This design was run with a modified .lib file in place of the original IHP SG13G2 PDK's. Gate delays, capacitances and power were changed (see the excerpt below), so these are not the results of the original IHP SG13G2. The PDK's .lef, .gds and wire RC files are unchanged.

--- config.mk ---
export PLATFORM = ihp-sg13g2
export DESIGN_NAME = mouse_cell_editor
export DESIGN_NICKNAME = d
export VERILOG_FILES = /design/src/rtl/mouse_cell_editor.sv
export SDC_FILE = /design/constraint.sdc
export NUM_CORES = 1
export LEC_CHECK = 0
export ABC_AREA = 0
export BUFFER_PORTS_ARGS = -buffer_cell sg13g2_buf_2
export CAP_MARGIN = 5
export CELL_PAD_IN_SITES_DETAIL_PLACEMENT = 1
export CELL_PAD_IN_SITES_GLOBAL_PLACEMENT = 2
export CORE_MARGIN = 35
export CORE_UTILIZATION = 38
export CTS_CLUSTER_DIAMETER = 200
export CTS_CLUSTER_SIZE = 4
export DETAILED_ROUTE_END_ITERATION = 10
export GPL_TIMING_DRIVEN = 0
export HOLD_SLACK_MARGIN = 0.03
export LIB_FILES = /design/modified/sg13g2_stdcell_typ_1p20V_25C.lib
export PLACE_DENSITY_LB_ADDON = 0.1
export SLEW_MARGIN = 20
export SYNTH_ARGS = -nofsm -noshare
export SYNTH_HDL_FRONTEND = slang
export SYNTH_SLANG_ARGS = --single-unit
--- constraint.sdc ---
create_clock -name clock -period 1.1 [get_ports clock]
set_input_delay 0.22 -clock clock [delete_from_list [all_inputs] [get_ports clock]]
set_output_delay 0.22 -clock clock [all_outputs]
set_load 0.01 [all_outputs]
--- src/rtl/mouse_cell_editor.sv ---
`default_nettype none
// ============================================================================
// Module  : mouse_cell_editor
// Purpose : Turns mouse click levels into handshaked board edit commands
//           (toggle / drag-paint) and right clicks into single step pulses.
// Revision: 1.0
// ============================================================================
module mouse_cell_editor #(
    parameter int BOARD_HEIGHT   = 5,
    parameter int BOARD_LENGTH   = 5,
    parameter int NUM_CELLS      = BOARD_HEIGHT * BOARD_LENGTH,
    parameter int HOLDOFF_CYCLES = 16
) (
    input  logic        clock,
    input  logic        resetn,
    input  logic        edit_enable,
    input  logic        left_click,
    input  logic        right_click,
    input  logic [10:0] mouse_cell,
    input  logic        board_busy,
    input  logic        edit_ack,
    output logic        edit_valid,
    output logic [10:0] edit_cell,
    output logic [1:0]  edit_op,
    output logic        step_pulse
);

    localparam int                  c_cnt_w     = $clog2(HOLDOFF_CYCLES + 1);
    localparam logic [10:0]         c_num_cells = 11'(NUM_CELLS);
    localparam logic [c_cnt_w-1:0]  c_holdoff   = c_cnt_w'(HOLDOFF_CYCLES);
    localparam logic [c_cnt_w-1:0]  c_cnt_one   = c_cnt_w'(1);
    localparam logic [1:0]          c_op_toggle = 2'b11;
    localparam logic [1:0]          c_op_set    = 2'b01;

    typedef enum logic [2:0] {
        S_IDLE    = 3'd0,
        S_PEND    = 3'd1,
        S_ISSUE   = 3'd2,
        S_DRAG    = 3'd3,
        S_HOLDOFF = 3'd4
    } state_t;

    state_t               r_state;
    state_t               w_state_nxt;
    logic                 r_l_q;
    logic                 r_l_prev;
    logic                 r_r_q;
    logic                 r_r_prev;
    logic [10:0]          r_cell_q;
    logic [c_cnt_w-1:0]   r_cnt;
    logic [c_cnt_w-1:0]   w_cnt_nxt;
    logic                 r_valid;
    logic                 w_valid_nxt;
    logic [10:0]          r_cell;
    logic [10:0]          w_cell_nxt;
    logic [1:0]           r_op;
    logic [1:0]           w_op_nxt;
    logic                 r_step;
    logic                 w_step_nxt;

    logic w_l_rise;
    logic w_r_rise;
    logic w_in_range;
    logic w_xfer;

    assign w_l_rise   = r_l_q & ~r_l_prev;
    assign w_r_rise   = r_r_q & ~r_r_prev;
    assign w_in_range = (r_cell_q < c_num_cells);
    assign w_xfer     = r_valid & edit_ack;

    always_ff @(posedge clock or negedge resetn) begin
        if (!resetn) begin
            r_state  <= S_IDLE;
            r_l_q    <= 1'b0;
            r_l_prev <= 1'b0;
            r_r_q    <= 1'b0;
            r_r_prev <= 1'b0;
            r_cell_q <= '0;
            r_cnt    <= '0;
            r_valid  <= 1'b0;
            r_cell   <= '0;
            r_op     <= 2'b00;
            r_step   <= 1'b0;
        end else begin
            r_state  <= w_state_nxt;
            r_l_q    <= left_click;
            r_l_prev <= r_l_q;
            r_r_q    <= right_click;
            r_r_prev <= r_r_q;
            r_cell_q <= mouse_cell;
            r_cnt    <= w_cnt_nxt;
            r_valid  <= w_valid_nxt;
            r_cell   <= w_cell_nxt;
            r_op     <= w_op_nxt;
            r_step   <= w_step_nxt;
        end
    end

    // r_cell doubles as the last issued cell while dragging.
    always_comb begin
        w_state_nxt = r_state;
        w_cnt_nxt   = r_cnt;
        w_valid_nxt = 1'b0;
        w_cell_nxt  = r_cell;
        w_op_nxt    = r_op;
        w_step_nxt  = 1'b0;
        case (r_state)
            S_IDLE: begin
                if (w_l_rise && edit_enable && w_in_range) begin
                    w_cell_nxt  = r_cell_q;
                    w_op_nxt    = c_op_toggle;
                    w_state_nxt = board_busy ? S_PEND : S_ISSUE;
                end else if (w_r_rise && !r_l_q) begin
                    w_step_nxt = 1'b1;
                end
            end
            S_PEND: begin
                if (!board_busy) begin
                    w_state_nxt = S_ISSUE;
                end
            end
            S_ISSUE: begin
                // Offer starts one clock after entry and holds until accepted.
                if (w_xfer) begin
                    if (r_l_q && edit_enable) begin
                        w_state_nxt = S_DRAG;
                    end else begin
                        w_state_nxt = S_HOLDOFF;
                        w_cnt_nxt   = c_holdoff;
                    end
                end else begin
                    w_valid_nxt = 1'b1;
                end
            end
            S_DRAG: begin
                if (!r_l_q || !edit_enable) begin
                    w_state_nxt = S_HOLDOFF;
                    w_cnt_nxt   = c_holdoff;
                end else if ((r_cell_q != r_cell) && w_in_range) begin
                    w_cell_nxt  = r_cell_q;
                    w_op_nxt    = c_op_set;
                    w_state_nxt = board_busy ? S_PEND : S_ISSUE;
                end
            end
            S_HOLDOFF: begin
                w_cnt_nxt = r_cnt - c_cnt_one;
                if (r_cnt <= c_cnt_one) begin
                    w_state_nxt = S_IDLE;
                end
            end
            default: begin
                w_state_nxt = S_IDLE;
            end
        endcase
    end

    assign edit_valid = r_valid;
    assign edit_cell  = r_cell;
    assign edit_op    = r_op;
    assign step_pulse = r_step;

endmodule
`default_nettype wire
--- ihp-sg13g2_excerpts/config.mk ---
# Some lines of ihp-sg13g2/config.mk
# A value set with ?= is a default, which the design's own settings replace.
export DONT_USE_CELLS += \
sg13g2_lgcp_1 \
sg13g2_sighold \
sg13g2_slgcp_1 \
sg13g2_dfrbp_2
export IO_PLACER_V ?= Metal2
export IO_PLACER_H ?= Metal3
export CORE_MARGIN ?= 17.5
export PLACE_DENSITY ?= 0.65
export MIN_ROUTING_LAYER    ?= Metal2
export MAX_ROUTING_LAYER    ?= Metal5
--- ihp-sg13g2_excerpts/tech.lef ---
# Some lines of ihp-sg13g2/lef/sg13g2_tech.lef
LAYER Metal2
  TYPE ROUTING ;
  DIRECTION VERTICAL ;
  PITCH 0.48 ;
  WIDTH 0.20 ;
END Metal2
LAYER Metal3
  TYPE ROUTING ;
  DIRECTION HORIZONTAL ;
  PITCH 0.42 ;
  WIDTH 0.20 ;
END Metal3
LAYER Metal4
  TYPE ROUTING ;
  DIRECTION VERTICAL ;
  PITCH 0.48 ;
  WIDTH 0.20 ;
END Metal4
LAYER Metal5
  TYPE ROUTING ;
  DIRECTION HORIZONTAL ;
  PITCH 0.42 ;
  WIDTH 0.20 ;
END Metal5
# Some lines of ihp-sg13g2/lef/sg13g2_stdcell.lef
SITE CoreSite
  CLASS CORE ;
  SIZE 0.48 BY 3.78 ;
END CoreSite
--- ihp-sg13g2_excerpts/setRC.tcl ---
# Some lines of ihp-sg13g2/setRC.tcl
# kohm/um and pF/um, for estimates until the routed wires are extracted.
set_layer_rc -layer Metal2 -resistance 2.53519E-03 -capacitance 1.69121E-04
set_layer_rc -layer Metal3 -resistance 1.54329E-03 -capacitance 1.82832E-04
set_layer_rc -layer Metal4 -resistance 6.31424E-04 -capacitance 1.66454E-04
set_layer_rc -layer Metal5 -resistance 6.84051E-04 -capacitance 8.57431E-05
set_wire_rc -signal -resistance 2.07259E-03 -capacitance 1.73072E-04
set_wire_rc -clock -resistance 2.48603E-03 -capacitance 1.44812E-04
--- ihp-sg13g2_excerpts/modified/cells.lib ---
/* Modified .lib (not the original IHP SG13G2 values) */
/* An excerpt, not the whole library; the values are the modified ones that the flow read. Cells:
   for some kinds of gate, the type with the most total area after synthesis of the first run. It
   also covers part of the worst setup path after synthesis of the first run. Delay tables are given
   for some arcs of that path, cut to the rows and columns near its slews and loads. Of an arc's
   conditions, only those that set its delay on the path are kept. The other tables are samples, cut
   to their first index points. Other cells, attributes and tables are omitted. */
/* /design/modified/sg13g2_stdcell_typ_1p20V_25C.lib (modified) */
library (sg13g2_stdcell_typ_1p20V_25C) {
  delay_model : table_lookup;
  capacitive_load_unit (1,pf);
  leakage_power_unit : "1pW";
  time_unit : "1ns";
  voltage_unit : "1V";
  input_threshold_pct_fall : 50;
  input_threshold_pct_rise : 50;
  nom_voltage : 1.2;
  output_threshold_pct_fall : 50;
  output_threshold_pct_rise : 50;
  slew_lower_threshold_pct_fall : 20;
  slew_lower_threshold_pct_rise : 20;
  slew_upper_threshold_pct_fall : 80;
  slew_upper_threshold_pct_rise : 80;
  power_lut_template (POWER_7x7ds1) {
    variable_1 : input_transition_time;
    variable_2 : total_output_net_capacitance;
  }
  lu_table_template (TIMING_DELAY_7x7ds1) {
    variable_1 : input_net_transition;
    variable_2 : total_output_net_capacitance;
  }
  power_lut_template (passive_POWER_7x1ds1) {
    variable_1 : input_transition_time;
  }
  cell (sg13g2_a21oi_1) {
    area : 9.072;
    cell_leakage_power : 191.177;
    pin (Y) {
      direction : "output";
      function : "!((A1*A2)+B1)";
      timing () {
        related_pin : "A1";
        timing_sense : negative_unate;
        timing_type : combinational;
        cell_rise (TIMING_DELAY_7x7ds1) {
          index_1 ("0.0186, 0.0966, 0.174");
          index_2 ("0.001, 0.0234, 0.039");
          values ( \
            "0.0403428, 0.153685, 0.231113", \
            "0.0624771, 0.181599, 0.259392", \
            "0.0745935, 0.205069, 0.283852" \
          );
        }
      }
    }
    pin (A1) {
      direction : "input";
      capacitance : 0.00204947;
      rise_capacitance : 0.00203043;
      fall_capacitance : 0.00206851;
    }
    pin (A2) {
      direction : "input";
      capacitance : 0.00207365;
      rise_capacitance : 0.00210516;
      fall_capacitance : 0.00204215;
    }
    pin (B1) {
      direction : "input";
      capacitance : 0.00195724;
      rise_capacitance : 0.00200518;
      fall_capacitance : 0.0019093;
    }
  }
  cell (sg13g2_and2_1) {
    area : 9.072;
    cell_leakage_power : 249.074;
    pin (X) {
      direction : "output";
      function : "(A*B)";
      timing () {
        related_pin : "A";
        timing_sense : positive_unate;
        timing_type : combinational;
        cell_rise (TIMING_DELAY_7x7ds1) {
          index_1 ("0.0186, 0.0966");
          index_2 ("0.001, 0.0234, 0.039");
          values ( \
            "0.0397785, 0.0810492, 0.107271", \
            "0.0590923, 0.100947, 0.127123" \
          );
        }
      }
    }
    pin (A) {
      direction : "input";
      capacitance : 0.00185607;
      rise_capacitance : 0.00185739;
      fall_capacitance : 0.00185474;
    }
    pin (B) {
      direction : "input";
      capacitance : 0.00185137;
      rise_capacitance : 0.00189033;
      fall_capacitance : 0.0018124;
    }
  }
  cell (sg13g2_buf_1) {
    area : 7.2576;
    cell_leakage_power : 111.42;
    pin (X) {
      direction : "output";
      function : "A";
    }
    pin (A) {
      direction : "input";
      capacitance : 0.00169754;
      rise_capacitance : 0.00171955;
      fall_capacitance : 0.00167554;
    }
  }
  cell (sg13g2_buf_4) {
    area : 14.5152;
    pin (X) {
      direction : "output";
      function : "A";
      timing () {
        related_pin : "A";
        timing_sense : positive_unate;
        timing_type : combinational;
        cell_fall (TIMING_DELAY_7x7ds1) {
          index_1 ("0.0186, 0.0966");
          index_2 ("0.001, 0.0936");
          values ( \
            "0.0424623, 0.0861193", \
            "0.0678947, 0.112237" \
          );
        }
      }
    }
    pin (A) {
      direction : "input";
      capacitance : 0.00277661;
      rise_capacitance : 0.0028944;
      fall_capacitance : 0.00265883;
    }
  }
  cell (sg13g2_dfrbpq_1) {
    area : 48.9888;
    cell_leakage_power : 969.98;
    pin (Q) {
      direction : "output";
      function : "IQ";
      timing () {
        related_pin : "CLK";
        timing_sense : non_unate;
        timing_type : rising_edge;
        cell_fall (TIMING_DELAY_7x7ds1) {
          index_1 ("0.0186, 0.0966");
          index_2 ("0.001, 0.0234");
          values ( \
            "0.132685, 0.179841", \
            "0.165029, 0.212294" \
          );
        }
      }
    }
    pin (CLK) {
      direction : "input";
      capacitance : 0.00268659;
      rise_capacitance : 0.00288027;
      fall_capacitance : 0.00246063;
      internal_power () {
        rise_power (passive_POWER_7x1ds1) {
          index_1 ("0.0186, 0.0966, 0.174");
          values ( \
            "0.00817463, 0.00788877, 0.00790831" \
          );
        }
      }
    }
    pin (D) {
      direction : "input";
      capacitance : 0.00137703;
      rise_capacitance : 0.00136724;
      fall_capacitance : 0.00138683;
    }
    pin (RESET_B) {
      direction : "input";
      capacitance : 0.00493406;
      rise_capacitance : 0.00494369;
      fall_capacitance : 0.00492603;
    }
    ff (IQ,IQN) {
      clear : "RESET_B'";
      clocked_on : "CLK";
      next_state : "D";
    }
  }
  cell (sg13g2_inv_1) {
    area : 5.4432;
    cell_leakage_power : 73.7137;
    pin (Y) {
      direction : "output";
      function : "!(A)";
      timing () {
        related_pin : "A";
        timing_sense : negative_unate;
        timing_type : combinational;
        cell_rise (TIMING_DELAY_7x7ds1) {
          index_1 ("0.0186, 0.0966");
          index_2 ("0.001, 0.0234");
          values ( \
            "0.0125445, 0.0517871", \
            "0.0242984, 0.0777012" \
          );
        }
      }
    }
    pin (A) {
      direction : "input";
      capacitance : 0.00272408;
      rise_capacitance : 0.00277324;
      fall_capacitance : 0.00267492;
    }
  }
  cell (sg13g2_mux2_1) {
    area : 18.144;
    cell_leakage_power : 495.141;
    pin (X) {
      direction : "output";
      function : "(!S*A0)+(S*A1)";
      timing () {
        related_pin : "S";
        timing_sense : negative_unate;
        timing_type : combinational;
        when : "(A0 * !A1)";
        cell_rise (TIMING_DELAY_7x7ds1) {
          index_1 ("0.0186, 0.0966, 0.174");
          index_2 ("0.001, 0.0234");
          values ( \
            "0.109784, 0.175564", \
            "0.14142, 0.207299", \
            "0.161094, 0.226948" \
          );
        }
      }
    }
    pin (A0) {
      direction : "input";
      capacitance : 0.00186297;
      rise_capacitance : 0.00189142;
      fall_capacitance : 0.00183451;
    }
    pin (A1) {
      direction : "input";
      capacitance : 0.00193269;
      rise_capacitance : 0.00196102;
      fall_capacitance : 0.00190435;
    }
    pin (S) {
      direction : "input";
      capacitance : 0.00338371;
      rise_capacitance : 0.00341472;
      fall_capacitance : 0.0033527;
    }
  }
  cell (sg13g2_nand3_1) {
    area : 9.072;
    cell_leakage_power : 92.4159;
    pin (Y) {
      direction : "output";
      function : "!(A*B*C)";
      timing () {
        related_pin : "A";
        timing_sense : negative_unate;
        timing_type : combinational;
        cell_rise (TIMING_DELAY_7x7ds1) {
          index_1 ("0.0186, 0.0966, 0.174");
          index_2 ("0.001, 0.0234, 0.039");
          values ( \
            "0.0174206, 0.0607833, 0.0901857", \
            "0.0335201, 0.0900102, 0.120358", \
            "0.0415089, 0.113236, 0.147081" \
          );
        }
      }
    }
    pin (A) {
      direction : "input";
      capacitance : 0.00239021;
      rise_capacitance : 0.00242006;
      fall_capacitance : 0.00236035;
    }
    pin (B) {
      direction : "input";
      capacitance : 0.00249788;
      rise_capacitance : 0.00258538;
      fall_capacitance : 0.00241038;
    }
    pin (C) {
      direction : "input";
      capacitance : 0.00247271;
      rise_capacitance : 0.00257321;
      fall_capacitance : 0.00237221;
    }
  }
  cell (sg13g2_nor2_1) {
    area : 7.2576;
    cell_leakage_power : 98.679;
    pin (Y) {
      direction : "output";
      function : "!(A+B)";
      internal_power () {
        related_pin : "B";
        rise_power (POWER_7x7ds1) {
          index_1 ("0.0186, 0.0966");
          index_2 ("0.001, 0.0234");
          values ( \
            "0.00163174, 0.00193694", \
            "0.00157081, 0.00175191" \
          );
        }
      }
    }
    pin (A) {
      direction : "input";
      capacitance : 0.00282783;
      rise_capacitance : 0.00280133;
      fall_capacitance : 0.00285434;
    }
    pin (B) {
      direction : "input";
      capacitance : 0.00271473;
      rise_capacitance : 0.00278328;
      fall_capacitance : 0.00264617;
    }
  }
  cell (sg13g2_nor4_2) {
    area : 21.7728;
    pin (Y) {
      direction : "output";
      function : "!(A+B+C+D)";
      timing () {
        related_pin : "C";
        timing_sense : negative_unate;
        timing_type : combinational;
        cell_rise (TIMING_DELAY_7x7ds1) {
          index_1 ("0.0186, 0.0966");
          index_2 ("0.001, 0.0468, 0.078");
          values ( \
            "0.0640427, 0.256554, 0.385664", \
            "0.0806155, 0.27484, 0.40434" \
          );
        }
      }
    }
    pin (A) {
      direction : "input";
      capacitance : 0.00535576;
      rise_capacitance : 0.00529389;
      fall_capacitance : 0.00541762;
    }
    pin (B) {
      direction : "input";
      capacitance : 0.00531696;
      rise_capacitance : 0.00530082;
      fall_capacitance : 0.00533309;
    }
    pin (C) {
      direction : "input";
      capacitance : 0.00527502;
      rise_capacitance : 0.00530114;
      fall_capacitance : 0.00524889;
    }
    pin (D) {
      direction : "input";
      capacitance : 0.00514659;
      rise_capacitance : 0.00531837;
      fall_capacitance : 0.00497481;
    }
  }
  cell (sg13g2_o21ai_1) {
    area : 9.072;
    cell_leakage_power : 172.23;
    pin (Y) {
      direction : "output";
      function : "!((A1+A2)*B1)";
      timing () {
        related_pin : "A1";
        timing_sense : negative_unate;
        timing_type : combinational;
        cell_rise (TIMING_DELAY_7x7ds1) {
          index_1 ("0.0186, 0.0966, 0.174");
          index_2 ("0.001, 0.0234");
          values ( \
            "0.0588205, 0.196792", \
            "0.0839065, 0.225308", \
            "0.100218, 0.249713" \
          );
        }
      }
    }
    pin (A1) {
      direction : "input";
      capacitance : 0.00313554;
      rise_capacitance : 0.00322169;
      fall_capacitance : 0.0030494;
    }
    pin (A2) {
      direction : "input";
      capacitance : 0.00310676;
      rise_capacitance : 0.00328061;
      fall_capacitance : 0.0029329;
    }
    pin (B1) {
      direction : "input";
      capacitance : 0.00298496;
      rise_capacitance : 0.00306865;
      fall_capacitance : 0.00290127;
    }
  }
  cell (sg13g2_or2_1) {
    area : 9.072;
    cell_leakage_power : 172.343;
    pin (X) {
      direction : "output";
      function : "(A+B)";
    }
    pin (A) {
      direction : "input";
      capacitance : 0.00180219;
      rise_capacitance : 0.00179529;
      fall_capacitance : 0.00180908;
    }
    pin (B) {
      direction : "input";
      capacitance : 0.0016769;
      rise_capacitance : 0.00171474;
      fall_capacitance : 0.00163905;
    }
  }
  cell (sg13g2_or3_1) {
    area : 12.7008;
    pin (X) {
      direction : "output";
      function : "(A+B+C)";
      timing () {
        related_pin : "B";
        timing_sense : positive_unate;
        timing_type : combinational;
        cell_fall (TIMING_DELAY_7x7ds1) {
          index_1 ("0.0186, 0.0966");
          index_2 ("0.001, 0.0234");
          values ( \
            "0.116577, 0.184816", \
            "0.142208, 0.21069" \
          );
        }
      }
    }
    pin (A) {
      direction : "input";
      capacitance : 0.00189379;
      rise_capacitance : 0.00190151;
      fall_capacitance : 0.00188607;
    }
    pin (B) {
      direction : "input";
      capacitance : 0.00184517;
      rise_capacitance : 0.001872;
      fall_capacitance : 0.00181834;
    }
    pin (C) {
      direction : "input";
      capacitance : 0.00175425;
      rise_capacitance : 0.00182455;
      fall_capacitance : 0.00168395;
    }
  }
  cell (sg13g2_xnor2_1) {
    area : 14.5152;
    cell_leakage_power : 247.354;
    pin (Y) {
      direction : "output";
      function : "!(A^B)";
      timing () {
        related_pin : "A";
        timing_sense : non_unate;
        timing_type : combinational;
        cell_rise (TIMING_DELAY_7x7ds1) {
          index_1 ("0.0186, 0.0966, 0.174");
          index_2 ("0.001, 0.0234");
          values ( \
            "0.0326377, 0.111849", \
            "0.0491627, 0.13115", \
            "0.0594283, 0.14782" \
          );
        }
      }
      internal_power () {
        related_pin : "B";
        rise_power (POWER_7x7ds1) {
          index_1 ("0.0186, 0.0966, 0.174");
          index_2 ("0.001, 0.0234, 0.039");
          values ( \
            "0.00644327, 0.0064165, 0.00627032", \
            "0.00617015, 0.00629785, 0.00626682", \
            "0.00617467, 0.00630914, 0.0062646" \
          );
        }
      }
    }
    pin (A) {
      direction : "input";
      capacitance : 0.00511583;
      rise_capacitance : 0.00514603;
      fall_capacitance : 0.00508563;
    }
    pin (B) {
      direction : "input";
      capacitance : 0.00463036;
      rise_capacitance : 0.00464975;
      fall_capacitance : 0.00461098;
    }
  }
}
Results with the modified .lib:
# Yosys cells after proc, flatten, opt, wreduce, memory -nomap -nowiden
# Index checks and enable logic that the tools add are counted.
# classes
n_lt_le_gt_ge	2
n_reduce_logical	14
mux	26
add_sub_neg	1
eq_ne	14
bitwise	5
# op_table
operator	count
2-to-1 mux 11 bit	3
one-hot mux 11 bit (2 select lines)	1
2-to-1 mux 3 bit	7
inequality test 2 bit (second input constant)	8
2-to-1 mux 5 bit	3
one-hot mux 3 bit (5 select lines)	1
one-hot mux 5 bit (3 select lines)	1
< comparator 11 x 5 -> 1 bit (second input constant)	1
inequality test 11 bit	1
2-to-1 mux 2 bit	4
AND reduction 4 bit	2
equality test 3 x 2 -> 1 bit (second input constant)	2
less-or-equal comparator 5 x 1 -> 1 bit (second input constant)	1
logical AND 1 bit	5
2-to-1 mux 1 bit	5
AND reduction 5 bit	1
subtractor 5 x 1 -> 5 bit (second input constant)	1
one-hot mux 2 bit (2 select lines)	1
bitwise AND 1 bit	3
equality test 3 x 1 -> 1 bit (second input constant)	1
equality test 3 bit (second input constant)	1
zero test 3 bit	1
inequality test 3 bit (second input constant)	1
nonzero test 3 bit	1
other kinds (4)	6
# word_totals
output_inout_bits	15
regBits	38
in_bits	18
elab_cells	73

# Logic depth before layout (Yosys ltp)
# Gate-level depths: netlist of the first run.
# depth
depth_word	6
ltp_mapped	7
mapped_depth_nobuf	5

# Worst setup path after synthesis of the first run
# OpenSTA, ideal clock, no wires.
# synth_path
kind	flip-flop to flip-flop
from	register r_state[2]
to	register r_cell[2], in the netlist edit_cell[2]
stages_incl_launch_ff	7
arrival_ns	0.744
setup_time_ns	0.101
required_time_ns	0.999
path_buffers	1
slack_ns	0.255
synth_period_minus_slack_ns	0.845
cell_sequence	dfrbpq_1 -> or2_1 -> nor4_2 -> nor2_1 -> or3_1 -> buf_4 -> mux2_1
# synth_via
elab_chain_cells	3
word_cells_on_any_way	8
cone_classes	eq/ne (4); mux (1); reduce/logical (3)
# synth_rtl
item	line	source
from (decl)	43	state_t r_state;
from (signal assigned)	85	r_state <= w_state_nxt;
equality test 3 x 2 -> 1 bit or zero test 3 bit (tied branches)	107	case (r_state)
inequality test 2 bit (no line) or nonzero test 2 bit (tied branches)	--	
AND reduction 4 bit (no line)	--	
to (signal assigned)	93	r_cell <= w_cell_nxt;
to (decl)	54	logic [10:0] r_cell;
# Several ways; a longest one is shown, not always the timed one.
# A chain may end at the register's enable or synchronous reset.

# Final worst setup path of the first run
# layout_path
from	register r_state[1]
to	register r_cell[3], in the netlist edit_cell[3]
# The elaborated chain is that of the path after synthesis.

# The excerpt's cells in the synthesized netlist of the first run
# synth_cell_usage
cell_type	count	total_area_um2
dfrbpq_1	38	1861.6
xnor2_1	14	203.2
nor2_1	13	94.3
mux2_1	5	90.7
and2_1	8	72.6
nand3_1	5	45.4
o21ai_1	5	45.4
or2_1	5	45.4
nor4_2	2	43.5
a21oi_1	4	36.3
buf_1	2	14.5
buf_4	1	14.5
or3_1	1	12.7
inv_1	1	5.4
types not in the excerpt (12)	28	295.7
all cells	132	2881.2

# Cell delays on the worst setup path before layout of the first run
# OpenSTA, ideal clock, no wires.
# synth_path_start
kind	flip-flop to flip-flop
launch_clock_arrival_ns	0.0000
# synth_arcs
cell_type	arc	edges	in_slew_ns	load_pF	arc_delay_ns	t_out_ns
dfrbpq_1	CLK->Q	rise->fall	0.0000	0.0177	0.1602	0.1602
or2_1	B->X	fall->fall	0.0537	0.0106	0.1169	0.2771
nor4_2	C->Y	fall->rise	0.0459	0.0102	0.1088	0.3858
nor2_1	A->Y	rise->fall	0.1056	0.0018	0.0391	0.4250
or3_1	B->X	fall->fall	0.0236	0.0094	0.1437	0.5687
buf_4	A->X	fall->fall	0.0485	0.0234	0.0628	0.6315
mux2_1	S->X	fall->rise	0.0228	0.0014	0.1126	0.7441
# synth_path_end
arrival_ns	0.7441
required_time_ns	0.9987
slack_ns	0.2547

Results with the modified .lib:
==> results of run 1 <==
[registers in the layout (all words and copies together) (netlist names)]
signal and flops:
r_cnt 5, step_pulse 1, r_r_q 1, r_r_prev 1
edit_cell 11, r_l_prev 1, r_cell_q 11, r_state 3
edit_valid 1, r_l_q 1, edit_op 2
[routing by layer]
layer	up-vias	track usage, %	part of all wire, %
Metal1	597	-	-
Metal2	511	7.779	54
Metal3	0	5.467	46
Metal4	0	0	0
Metal5	-	0	0
[stage by stage]
stage	setup WS, ns	total power [uW]
after floorplan	0.2547	1929
after global placement	0.1060	2070
after detailed placement	0.003066	2093
after CTS	0.01938	2718
after global routing	0.04145	2866
final	0.09033	2715
[timing repair]
action	in CTS	in global routing
gates resized for setup	0	3
setup buffers	0	3
setup endpoints to repair	0	2
[worst max-delay path: cells and delay by family (launching register included)]
family | cells | cell delay, ns
DFF | 1 | 0.19
muxes | 1 | 0.13
and+or+nand+nor | 4 | 0.45
buffers and inverters | 2 | 0.13
[worst paths after layout]
kind                                from           end  slack, ns
max                           r_state[1]  edit_cell[3]       0.09
min                        mouse_cell[2]   r_cell_q[2]       0.14
max reg2reg                   r_state[1]  edit_cell[3]       0.09
min reg2reg                        r_r_q      r_r_prev       0.17
max in group asynchronous         resetn    edit_op[1]       0.50
min in group asynchronous         resetn    step_pulse       0.23
[final cells by class]
type / instances / area [sq um] / area share, %
sequential: 38 / 1863 / 54.63
buffer: 3 / 29.03 / 0.8511
inverter: 1 / 5.443 / 0.1596
multi-input combinational: 90 / 988.8 / 28.99
clock buffer: 11 / 159.7 / 4.681
timing repair buffer: 42 / 364.7 / 10.69
[cells in the mapped netlist (all sizes together)]
| cell type | n | share of area [%] |
|---|---|---|
| dfrbpq | 38 | 65 |
| xnor2 | 14 | 7.1 |
| nor2 | 13 | 3.3 |
| and2 | 8 | 2.5 |
| nor4 | 7 | 3.4 |
| mux2 | 5 | 3.1 |
| nand3 | 5 | 1.6 |
| o21ai | 5 | 1.6 |
| or2 | 5 | 1.6 |
| a21oi | 4 | 1.3 |
| nor3 | 4 | 1.3 |
| buf | 3 | 1.0 |
| nand2 | 3 | 0.76 |
| nand2b | 3 | 0.94 |
| nor2b | 3 | 0.94 |
| a21o | 2 | 0.88 |
| a221oi | 2 | 1.0 |
| nand4 | 2 | 0.76 |
| a22oi | 1 | 0.38 |
| and3 | 1 | 0.44 |
| and4 | 1 | 0.50 |
| inv | 1 | 0.19 |
| or3 | 1 | 0.44 |
| or4 | 1 | 0.50 |
[kinds of logic (layout without fill, tap and decap cells)]
| family | after synthesis | in the layout | synth area share, % |
|---|---|---|---|
| flops | 38 | 38 | 64.61 |
| xor+xnor | 14 | 14 | 7.053 |
| compound gates | 14 | 14 | 5.100 |
| mux | 5 | 5 | 3.149 |
| buf+inv | 4 | 57 | 1.196 |
| simple gates | 57 | 57 | 18.89 |
[power groups by stage]
stage / clock [uW] / sequential, uW / combinational [uW]
floorplan: 0 / 1640 / 292
global placement: 0 / 1650 / 417
detailed placement: 0 / 1660 / 432
CTS: 630 / 1650 / 437
global route: 683 / 1670 / 515
finish: 604 / 1660 / 456
==> reports/results.txt, run 1 <==
Status - complete, no violations
CP Max Fanout - 8
Placed Instances - 171
Metal4 wire length - 0 um
Fmax - 990.4 MHz
Clock share of power - 22.2%
Vias in the first global route - 1236
Most common cell after layout, fill and taps aside - dfrbpq_1
Final hold slack - 0.1428 ns
Gr usage total - 3.254%
Nets - 203
Metal2 WL - 3.021 mm
Element type at the critical path end - flop
Hold Path Depth - 1
Routed Wire Length - 5.588 mm
Logic pwr share - 16.8%
Htree depth - 3
Cell area after synthesis - 2881 sq um
Flop pwr share - 61.0%
Cell-internal power - 2082 uW
First-pass GRT wire length - 8.229 mm
P_sw - 633.5 uW
Hold Crit Class - in2reg
Period utilization - 91.79%
Clk root buf - buf_4
Iteration-0 DRC Markers - 59
Peak VDD IR - 5.517 mV
Die Wd - 157.1 um
Final Util - 47.21%
CP Cell Sequence - or2_1 -> nor4_2 -> nor2_1 -> or3_1 -> buf_4 -> buf_2 -> mux2_1
Routed WL per cell - 30.21 um
Number of port buffers - 32
Gr ovfl total - 0
CTS buffer count - 9
Dpl hpwl - 4.410 mm
Most frequent cells in the layout - dfrbpq_1, buf_2, xnor2_1
Tapcell count - 0
Max-fanout violation count - 0
Cell area after layout - 3411 sq um
Synth Area per Inst - 21.83 sq um
Die Footprint - 24670 sq um
Least-Margin Pin Slew - 0.2039 ns
Synth unique cells - 26
Post-synthesis cell count - 132
Drt first pass iters - 2
Synth warn - 1
CP max stage delay - 0.19 ns
Sequential element share of the synthesized area - 64.61%
Die height - 157.1 um
Sw Ratio - 23.33%
Vias - 1108
Syn Nets - 150
Clk buf depth - 2
CP arrival - 1.05 ns
Relative slew margins - 91.87%
Via density - 5.989
CP required - 1.14 ns
R2r worst-path depth - 7
Pin count of the biggest net entering global routing - 9
Setup CP Type - reg2reg
Non-filler cells, final - 185
CTS tree - done
Area Overhead vs Synth - 18.39%
#FFs+latches synth - 38
Filler Cells Inserted - 483
Clock transition at the registers of the reported paths - 0.03 ns
CP max-delay cell - dfrbpq_1
Leak - 0.2473 uW
Final hold violations - 0
Inserted Diodes - 0
Site row count - 22
Setup-failing EPs final - 0
Setup TNS Final - 0 ns
Final Wtd Congestion - 0.4908
Initial antenna violation count - 0
Residual DRC - 0
Area after DPL - 3222 sq um
Metal3 WL - 2.567 mm
Worst-Skew Late Latency - 0.14 ns
Initial Util - 39.88%
DRT antenna net count - 0
Hold-fix buffers, CTS - 0
Core ar. - 7225 sq um
MaxCap Viol Count - 0
Total clock sinks - 38
Min Clock Period, post-route - 1.010 ns
Startpoint class of the critical path - flop
Layout cell share with drive strength beyond 1 - 26.49%
PwrDens - 796.1 nW/um^2
Setup Skew - 0.002266 ns
I/O pin total - 33
RSZ-0062 raised after global routing - false
Final slew viol count - 0
(Power assumes the default switching activity.)
==> inputs of run 2 (changes only) <==
--- a/config.mk
+++ b/config.mk
@@ -6,8 +6,7 @@
 export NUM_CORES = 1
 export LEC_CHECK = 0
 export ABC_AREA = 0
-export BUFFER_PORTS_ARGS = -buffer_cell sg13g2_buf_2
-export CAP_MARGIN = 5
+export BUFFER_PORTS_ARGS = -buffer_cell sg13g2_buf_1
 export CELL_PAD_IN_SITES_DETAIL_PLACEMENT = 1
 export CELL_PAD_IN_SITES_GLOBAL_PLACEMENT = 2
 export CORE_MARGIN = 35
==> constraint.sdc (replaced) <==
create_clock -name clock -period 1.1 [get_ports clock]
set_input_delay 0.22 -clock clock [delete_from_list [all_inputs] [get_ports clock]]
set_output_delay 0.22 -clock clock [all_outputs]
set_load 0.02 [all_outputs]
Results with the modified .lib:
==> run 2 against run 1 <==
Effect of this change:
- non-clock buffer count shrank 1
- register-to-register slack is essentially flat
- critical endpoint is now edit_cell[4]
- wire length shrank 2.2%
- via count shrank 3.2%
- cell area shrank 2.0%
- global-route usage is essentially flat
- setup slack lost 0.0091 ns
- die area is the same
- combinational power shrank 4.6%
- core utilization shrank 0.95 points
- first-iteration DRC count shrank 15%
==> reports/results.txt, run 2 (synthesized netlist as in run 1, its figures left out) <==
Startpoint class of the critical path - flop (unchanged)
Cell-internal power - 2063 uW (was 2082 uW)
Routed Wire Length - 5.467 mm (was 5.588 mm)
Nets - 202 (was 203)
Peak VDD IR - 3.254 mV (was 5.517 mV)
Setup CP Type - reg2reg (unchanged)
Hold Crit Class - in2reg (unchanged)
MaxCap Viol Count - 0 (unchanged)
Final slew viol count - 0 (unchanged)
Setup-failing EPs final - 0 (unchanged)
Status - complete, no violations (unchanged)
Residual DRC - 0 (unchanged)
Min Clock Period, post-route - 1.019 ns (was 1.010 ns)
Htree depth - 3 (unchanged)
Die Wd - 157.1 um (unchanged)
First-pass GRT wire length - 8.186 mm (was 8.229 mm)
CP Max Fanout - 8 (unchanged)
Sw Ratio - 23.26% (was 23.33%)
CP max-delay cell - dfrbpq_1 (unchanged)
Max-fanout violation count - 0 (unchanged)
Clock share of power - 22.5% (was 22.2%)
Setup TNS Final - 0 ns (unchanged)
Final Wtd Congestion - 0.4914 (was 0.4908)
Setup Skew - 0.003345 ns (was 0.002266 ns)
Worst-Skew Late Latency - 0.14 ns (about the same)
DRT antenna net count - 0 (unchanged)
Least-Margin Pin Slew - 0.1972 ns (was 0.2039 ns)
Iteration-0 DRC Markers - 50 (was 59)
Clock transition at the registers of the reported paths - 0.03 ns (about the same)
Vias - 1072 (was 1108)
Cell family with most CP delay - simple AND/OR/NAND/NOR gates (unchanged)
Final hold violations - 0 (unchanged)
Via density - 5.826 (was 5.989)
Gr usage total - 3.213% (was 3.254%)
Period utilization - 92.62% (was 91.79%)
Die height - 157.1 um (unchanged)
Element type at the critical path end - flop (unchanged)
Final Util - 46.26% (was 47.21%)
Pin count of the biggest net entering global routing - 9 (unchanged)
Number of port buffers - 32 (unchanged)
PwrDens - 804.5 nW/um^2 (was 796.1 nW/um^2)
Relative slew margins - 92.13% (was 91.87%)
Dpl hpwl - 4.365 mm (was 4.410 mm)
CP bufs+invs - 2 (unchanged)
Leak - 0.2493 uW (was 0.2473 uW)
CP arrival - 1.06 ns (was 1.05 ns)
P_sw - 625.3 uW (was 633.5 uW)
Hold-fix buffers, CTS - 0 (unchanged)
Cell area after layout - 3342 sq um (was 3411 sq um)
Clk root buf - buf_4 (unchanged)
Layout cell share with drive strength beyond 1 - 8.696% (was 26.49%)
I/O pin total - 33 (unchanged)
Site row count - 22 (unchanged)
Most frequent cells in the layout - buf_1, dfrbpq_1, xnor2_1 (was dfrbpq_1, buf_2, xnor2_1)
Routed WL per cell - 29.71 um (was 30.21 um)
Core ar. - 7225 sq um (unchanged)
CTS tree - done (unchanged)
RSZ-0062 raised after global routing - false (unchanged)
CP max stage delay - 0.18 ns (was 0.19 ns)
Tapcell count - 0 (unchanged)
Filler Cells Inserted - 481 (was 483)
CP Cell Sequence - or2_1 -> nor4_2 -> nor2_1 -> or3_1 -> buf_4 -> buf_2 -> mux2_1 (unchanged)
Gr ovfl total - 0 (unchanged)
Area Overhead vs Synth - 15.99% (was 18.39%)
Area after DPL - 3164 sq um (was 3222 sq um)
Inserted Diodes - 0 (unchanged)
Initial Util - 39.88% (unchanged)
Initial antenna violation count - 0 (unchanged)
Die Footprint - 24670 sq um (unchanged)
Vias in the first global route - 1260 (was 1236)
Logic pwr share - 16.2% (was 16.8%)
CP required - 1.14 ns (about the same)
Drt first pass iters - 2 (unchanged)
Most common cell after layout, fill and taps aside - buf_1 (was dfrbpq_1)
Fmax - 981.6 MHz (was 990.4 MHz)
Total clock sinks - 38 (unchanged)
CTS buffer count - 9 (unchanged)
Flop pwr share - 61.3% (was 61.0%)
Clk buf depth - 2 (unchanged)
-- run 2: cell types whose count changed in the layout (fill, tap and decap cells not counted) --
cell	previous run	this run
buf_2	33	1
buf_1	11	42
nor2b_2	1	0
nor2b_1	2	3
-- run 2: path summary, 6_finish.rpt --
kind / from / end / slack (ns) / cells past startpoint
worst max-delay path: r_state[1] / edit_cell[4] / 0.08 / 7
worst min-delay path: mouse_cell[2] / r_cell_q[2] / 0.14 / 1
worst max register to register: r_state[1] / edit_cell[4] / 0.08 / 7
worst min register to register: r_r_q / r_r_prev / 0.18 / 0
max in group asynchronous: resetn / edit_cell[0] / 0.43 / 4
min in group asynchronous: resetn / r_state[2] / 0.31 / 2
-- run 2: power groups by stage --
| stage | clock [uW] | sequential, uW | combinational [uW] |
|---|---|---|---|
| global route | 680 | 1670 | 505 |
| finish | 604 | 1650 | 435 |
| detailed placement | 0 | 1660 | 429 |
| global placement | 0 | 1650 | 418 |
| floorplan | 0 | 1650 | 292 |
| CTS | 628 | 1650 | 435 |
-- run 2: final cells by class --
| class | instances | area (sq um) | area share [%] |
|---|---|---|---|
| sequential | 38 | 1863 | 55.75 |
| multi-input combinational | 90 | 985.2 | 29.48 |
| timing repair buffer | 41 | 299.4 | 8.958 |
| clock buffer | 11 | 159.7 | 4.777 |
| buffer | 3 | 29.03 | 0.8686 |
| inverter | 1 | 5.443 | 0.1629 |
-- run 2: timing repair --
action	CTS	global route
setup buffers	0	2
resized for setup	0	2
setup endpoints to repair	0	2
-- run 2: stage by stage --
stage	instances	worst slack, ns	power [uW]	hold slack [ns]
6_report	184	0.08123	2689	0.1404
5_1_grt	184	0.008422	2850	0.1199
4_1_cts	182	0.02084	2712	0.1325
3_5_place_dp	171	0.006362	2089	0.1726
3_3_place_gp	164	0.08969	2071	0.1687
2_1_floorplan	132	0.2543	1937	0.1639
-- run 2: per-layer routing --
metal | wire [um] | vias to the layer above | part of all wire (%) | GRT usage (%)
Metal2 | 2926 | 475 | 54 | 7.615
Metal5 | 0 | - | 0 | 0
Metal3 | 2526 | 2 | 46 | 5.452
Metal4 | 14 | 0 | 0.26 | 0
Metal1 | - | 595 | - | -
==> inputs of run 3 (changes only) <==
--- a/config.mk
+++ b/config.mk
@@ -5,8 +5,8 @@
 export SDC_FILE = /design/constraint.sdc
 export NUM_CORES = 1
 export LEC_CHECK = 0
-export ABC_AREA = 0
 export BUFFER_PORTS_ARGS = -buffer_cell sg13g2_buf_1
+export CAP_MARGIN = 10
 export CELL_PAD_IN_SITES_DETAIL_PLACEMENT = 1
 export CELL_PAD_IN_SITES_GLOBAL_PLACEMENT = 2
 export CORE_MARGIN = 35
@@ -18,6 +18,7 @@
 export HOLD_SLACK_MARGIN = 0.03
 export LIB_FILES = /design/modified/sg13g2_stdcell_typ_1p20V_25C.lib
 export PLACE_DENSITY_LB_ADDON = 0.1
+export REMOVE_ABC_BUFFERS = 1
 export SLEW_MARGIN = 20
 export SYNTH_ARGS = -nofsm -noshare
 export SYNTH_HDL_FRONTEND = slang
Results with the modified .lib:
==> run 3 against run 2 <==
Effect of this change:
- setup slack got worse by 0.011 ns
- core utilization fell by 0.55 points
- first-iteration DRC count is 2.0% lower
- via count down 1.3%
- critical path depth is 1 lower
- sequential power hardly changed
- clock power about the same
- power is 1.1% lower
- combinational power is 9.9% lower
- die area unchanged
- fmax fell by 1.1%
- register-to-register slack about the same
- critical path type unchanged
==> reports/results.txt, run 3 (synthesized netlist as in run 1, its figures left out) <==
Clk buf depth - 2 (unchanged)
Cell-internal power - 2048 uW (was 2063 uW)
Relative slew margins - 92.64% (was 92.13%)
Htree depth - 3 (unchanged)
CP arrival - 1.07 ns (was 1.06 ns)
Element type at the critical path end - flop (unchanged)
MaxCap Viol Count - 0 (unchanged)
Hold Crit Class - in2reg (unchanged)
Most frequent cells in the layout - buf_1, dfrbpq_1, xnor2_1 (unchanged)
Routed WL per cell - 29.84 um (was 29.71 um)
Die Footprint - 24670 sq um (unchanged)
Metal3 WL - 2.315 mm (was 2.526 mm)
Residual DRC - 0 (unchanged)
Final Wtd Congestion - 0.5049 (was 0.4914)
Logic pwr share - 14.8% (was 16.2%)
Leak - 0.2547 uW (was 0.2493 uW)
Core ar. - 7225 sq um (unchanged)
R2R Setup Slk - 0.07 ns (was 0.08 ns)
Setup CP Type - reg2reg (unchanged)
Vias in the first global route - 1164 (was 1260)
Setup TNS Final - 0 ns (unchanged)
Fmax - 971.2 MHz (was 981.6 MHz)
Die height - 157.1 um (unchanged)
Area Overhead vs Synth - 14.61% (was 15.99%)
Placed Instances - 169 (was 171)
Clock transition at the registers of the reported paths - 0.03 ns (about the same)
CP Max Fanout - 8 (unchanged)
Sw Ratio - 22.96% (was 23.26%)
Max-fanout violation count - 0 (unchanged)
Tapcell count - 0 (unchanged)
Iteration-0 DRC Markers - 49 (was 50)
Number of port buffers - 32 (unchanged)
Total power - 2658 uW (was 2689 uW)
Vias - 1058 (was 1072)
Startpoint class of the critical path - flop (unchanged)
Peak VDD IR - 8.007 mV (was 3.254 mV)
DRT antenna net count - 0 (unchanged)
Hold-fix buffers, CTS - 0 (unchanged)
Site row count - 22 (unchanged)
Clk root buf - buf_4 (unchanged)
Drt first pass iters - 4 (was 2)
Layout cell share with drive strength beyond 1 - 7.222% (was 8.696%)
Number of gates resized after CTS - 0 (unchanged)
Via density - 5.878 (was 5.826)
RSZ-0062 raised after global routing - false (unchanged)
Non-filler cells, final - 180 (was 184)
Metal4 wire length - 20 um (was 14 um)
First-pass GRT wire length - 7.999 mm (was 8.186 mm)
Flop pwr share - 62.5% (was 61.3%)
Worst-Skew Late Latency - 0.14 ns (about the same)
Routed Wire Length - 5.372 mm (was 5.467 mm)
Period utilization - 93.61% (was 92.62%)
Total clock sinks - 38 (unchanged)
Setup-failing EPs final - 0 (unchanged)
PwrDens - 805.0 nW/um^2 (was 804.5 nW/um^2)
Clock share of power - 22.7% (was 22.5%)
P_sw - 610.2 uW (was 625.3 uW)
Status - complete, no violations (unchanged)
I/O pin total - 33 (unchanged)
Initial antenna violation count - 0 (unchanged)
CP required - 1.14 ns (about the same)
Setup Fix Bufs, Post-CTS - 0 (unchanged)
Final slew viol count - 0 (unchanged)
Min Clock Period, post-route - 1.030 ns (was 1.019 ns)
Nets - 198 (was 202)
Final hold violations - 0 (unchanged)
Initial Util - 39.88% (unchanged)
CTS tree - done (unchanged)
Dpl hpwl - 4.375 mm (was 4.365 mm)
Die Wd - 157.1 um (unchanged)
CTS buffer count - 9 (unchanged)
Final Util - 45.71% (was 46.26%)
Least-Margin Pin Slew - 0.1846 ns (was 0.1972 ns)
Gr usage total - 3.117% (was 3.213%)
Gr ovfl total - 0 (unchanged)
Pin count of the biggest net entering global routing - 9 (unchanged)
Inserted Diodes - 0 (unchanged)
Metal2 WL - 3.036 mm (was 2.926 mm)
Most common cell after layout, fill and taps aside - buf_1 (unchanged)
Setup Skew - 0.003190 ns (was 0.003345 ns)
[run 3: worst max-delay path: stages (launching register included)]
cell	delay, ns
dfrbpq_1	0.18
or2_1	0.14
nor4_2	0.15
nor2_1	0.05
or3_1	0.16
buf_1	0.11
mux2_1	0.15
[run 3: layer usage]
| layer | vias to the layer above | share of wire [%] | GRT usage, % |
|---|---|---|---|
| Metal5 | - | 0 | 0 |
| Metal3 | 8 | 43 | 4.935 |
| Metal2 | 462 | 57 | 7.834 |
| Metal1 | 588 | - | - |
| Metal4 | 0 | 0.37 | 0 |
[run 3: area by class of cell]
type | count | area [sq um]
repair buffers | 40 | 290.3
inverters | 1 | 5.443
flip-flops and latches | 38 | 1862
clock buffers | 11 | 159.7
multi-input cells | 90 | 985.2
fillers | 475 | 3923
[run 3: worst paths after layout]
path                                from           end  cells after the start
min reg2reg                        r_r_q      r_r_prev                      0
max                           r_state[1]  edit_cell[0]                      6
min                        mouse_cell[5]   r_cell_q[5]                      1
max reg2reg                   r_state[1]  edit_cell[0]                      6
min in group asynchronous         resetn  edit_cell[5]                      2
max in group asynchronous         resetn  edit_cell[7]                      4
[run 3: power groups by stage]
stage / registers [uW] / logic, uW / clock network, uW
floorplan: 1660 / 273 / 0
global placement: 1670 / 388 / 0
detailed placement: 1670 / 401 / 0
CTS: 1660 / 403 / 631
global route: 1680 / 450 / 678
finish: 1660 / 392 / 604
[run 3: metrics by stage]
stage	area (sq um)	hold WS [ns]	setup WS, ns
2_1_floorplan	2852	0.1639	0.2279
3_3_place_gp	3084	0.1665	0.02698
3_5_place_dp	3143	0.1662	0.04515
4_1_cts	3302	0.1328	0.06583
5_1_grt	3302	0.1242	0.008852
6_report	3302	0.1411	0.07030
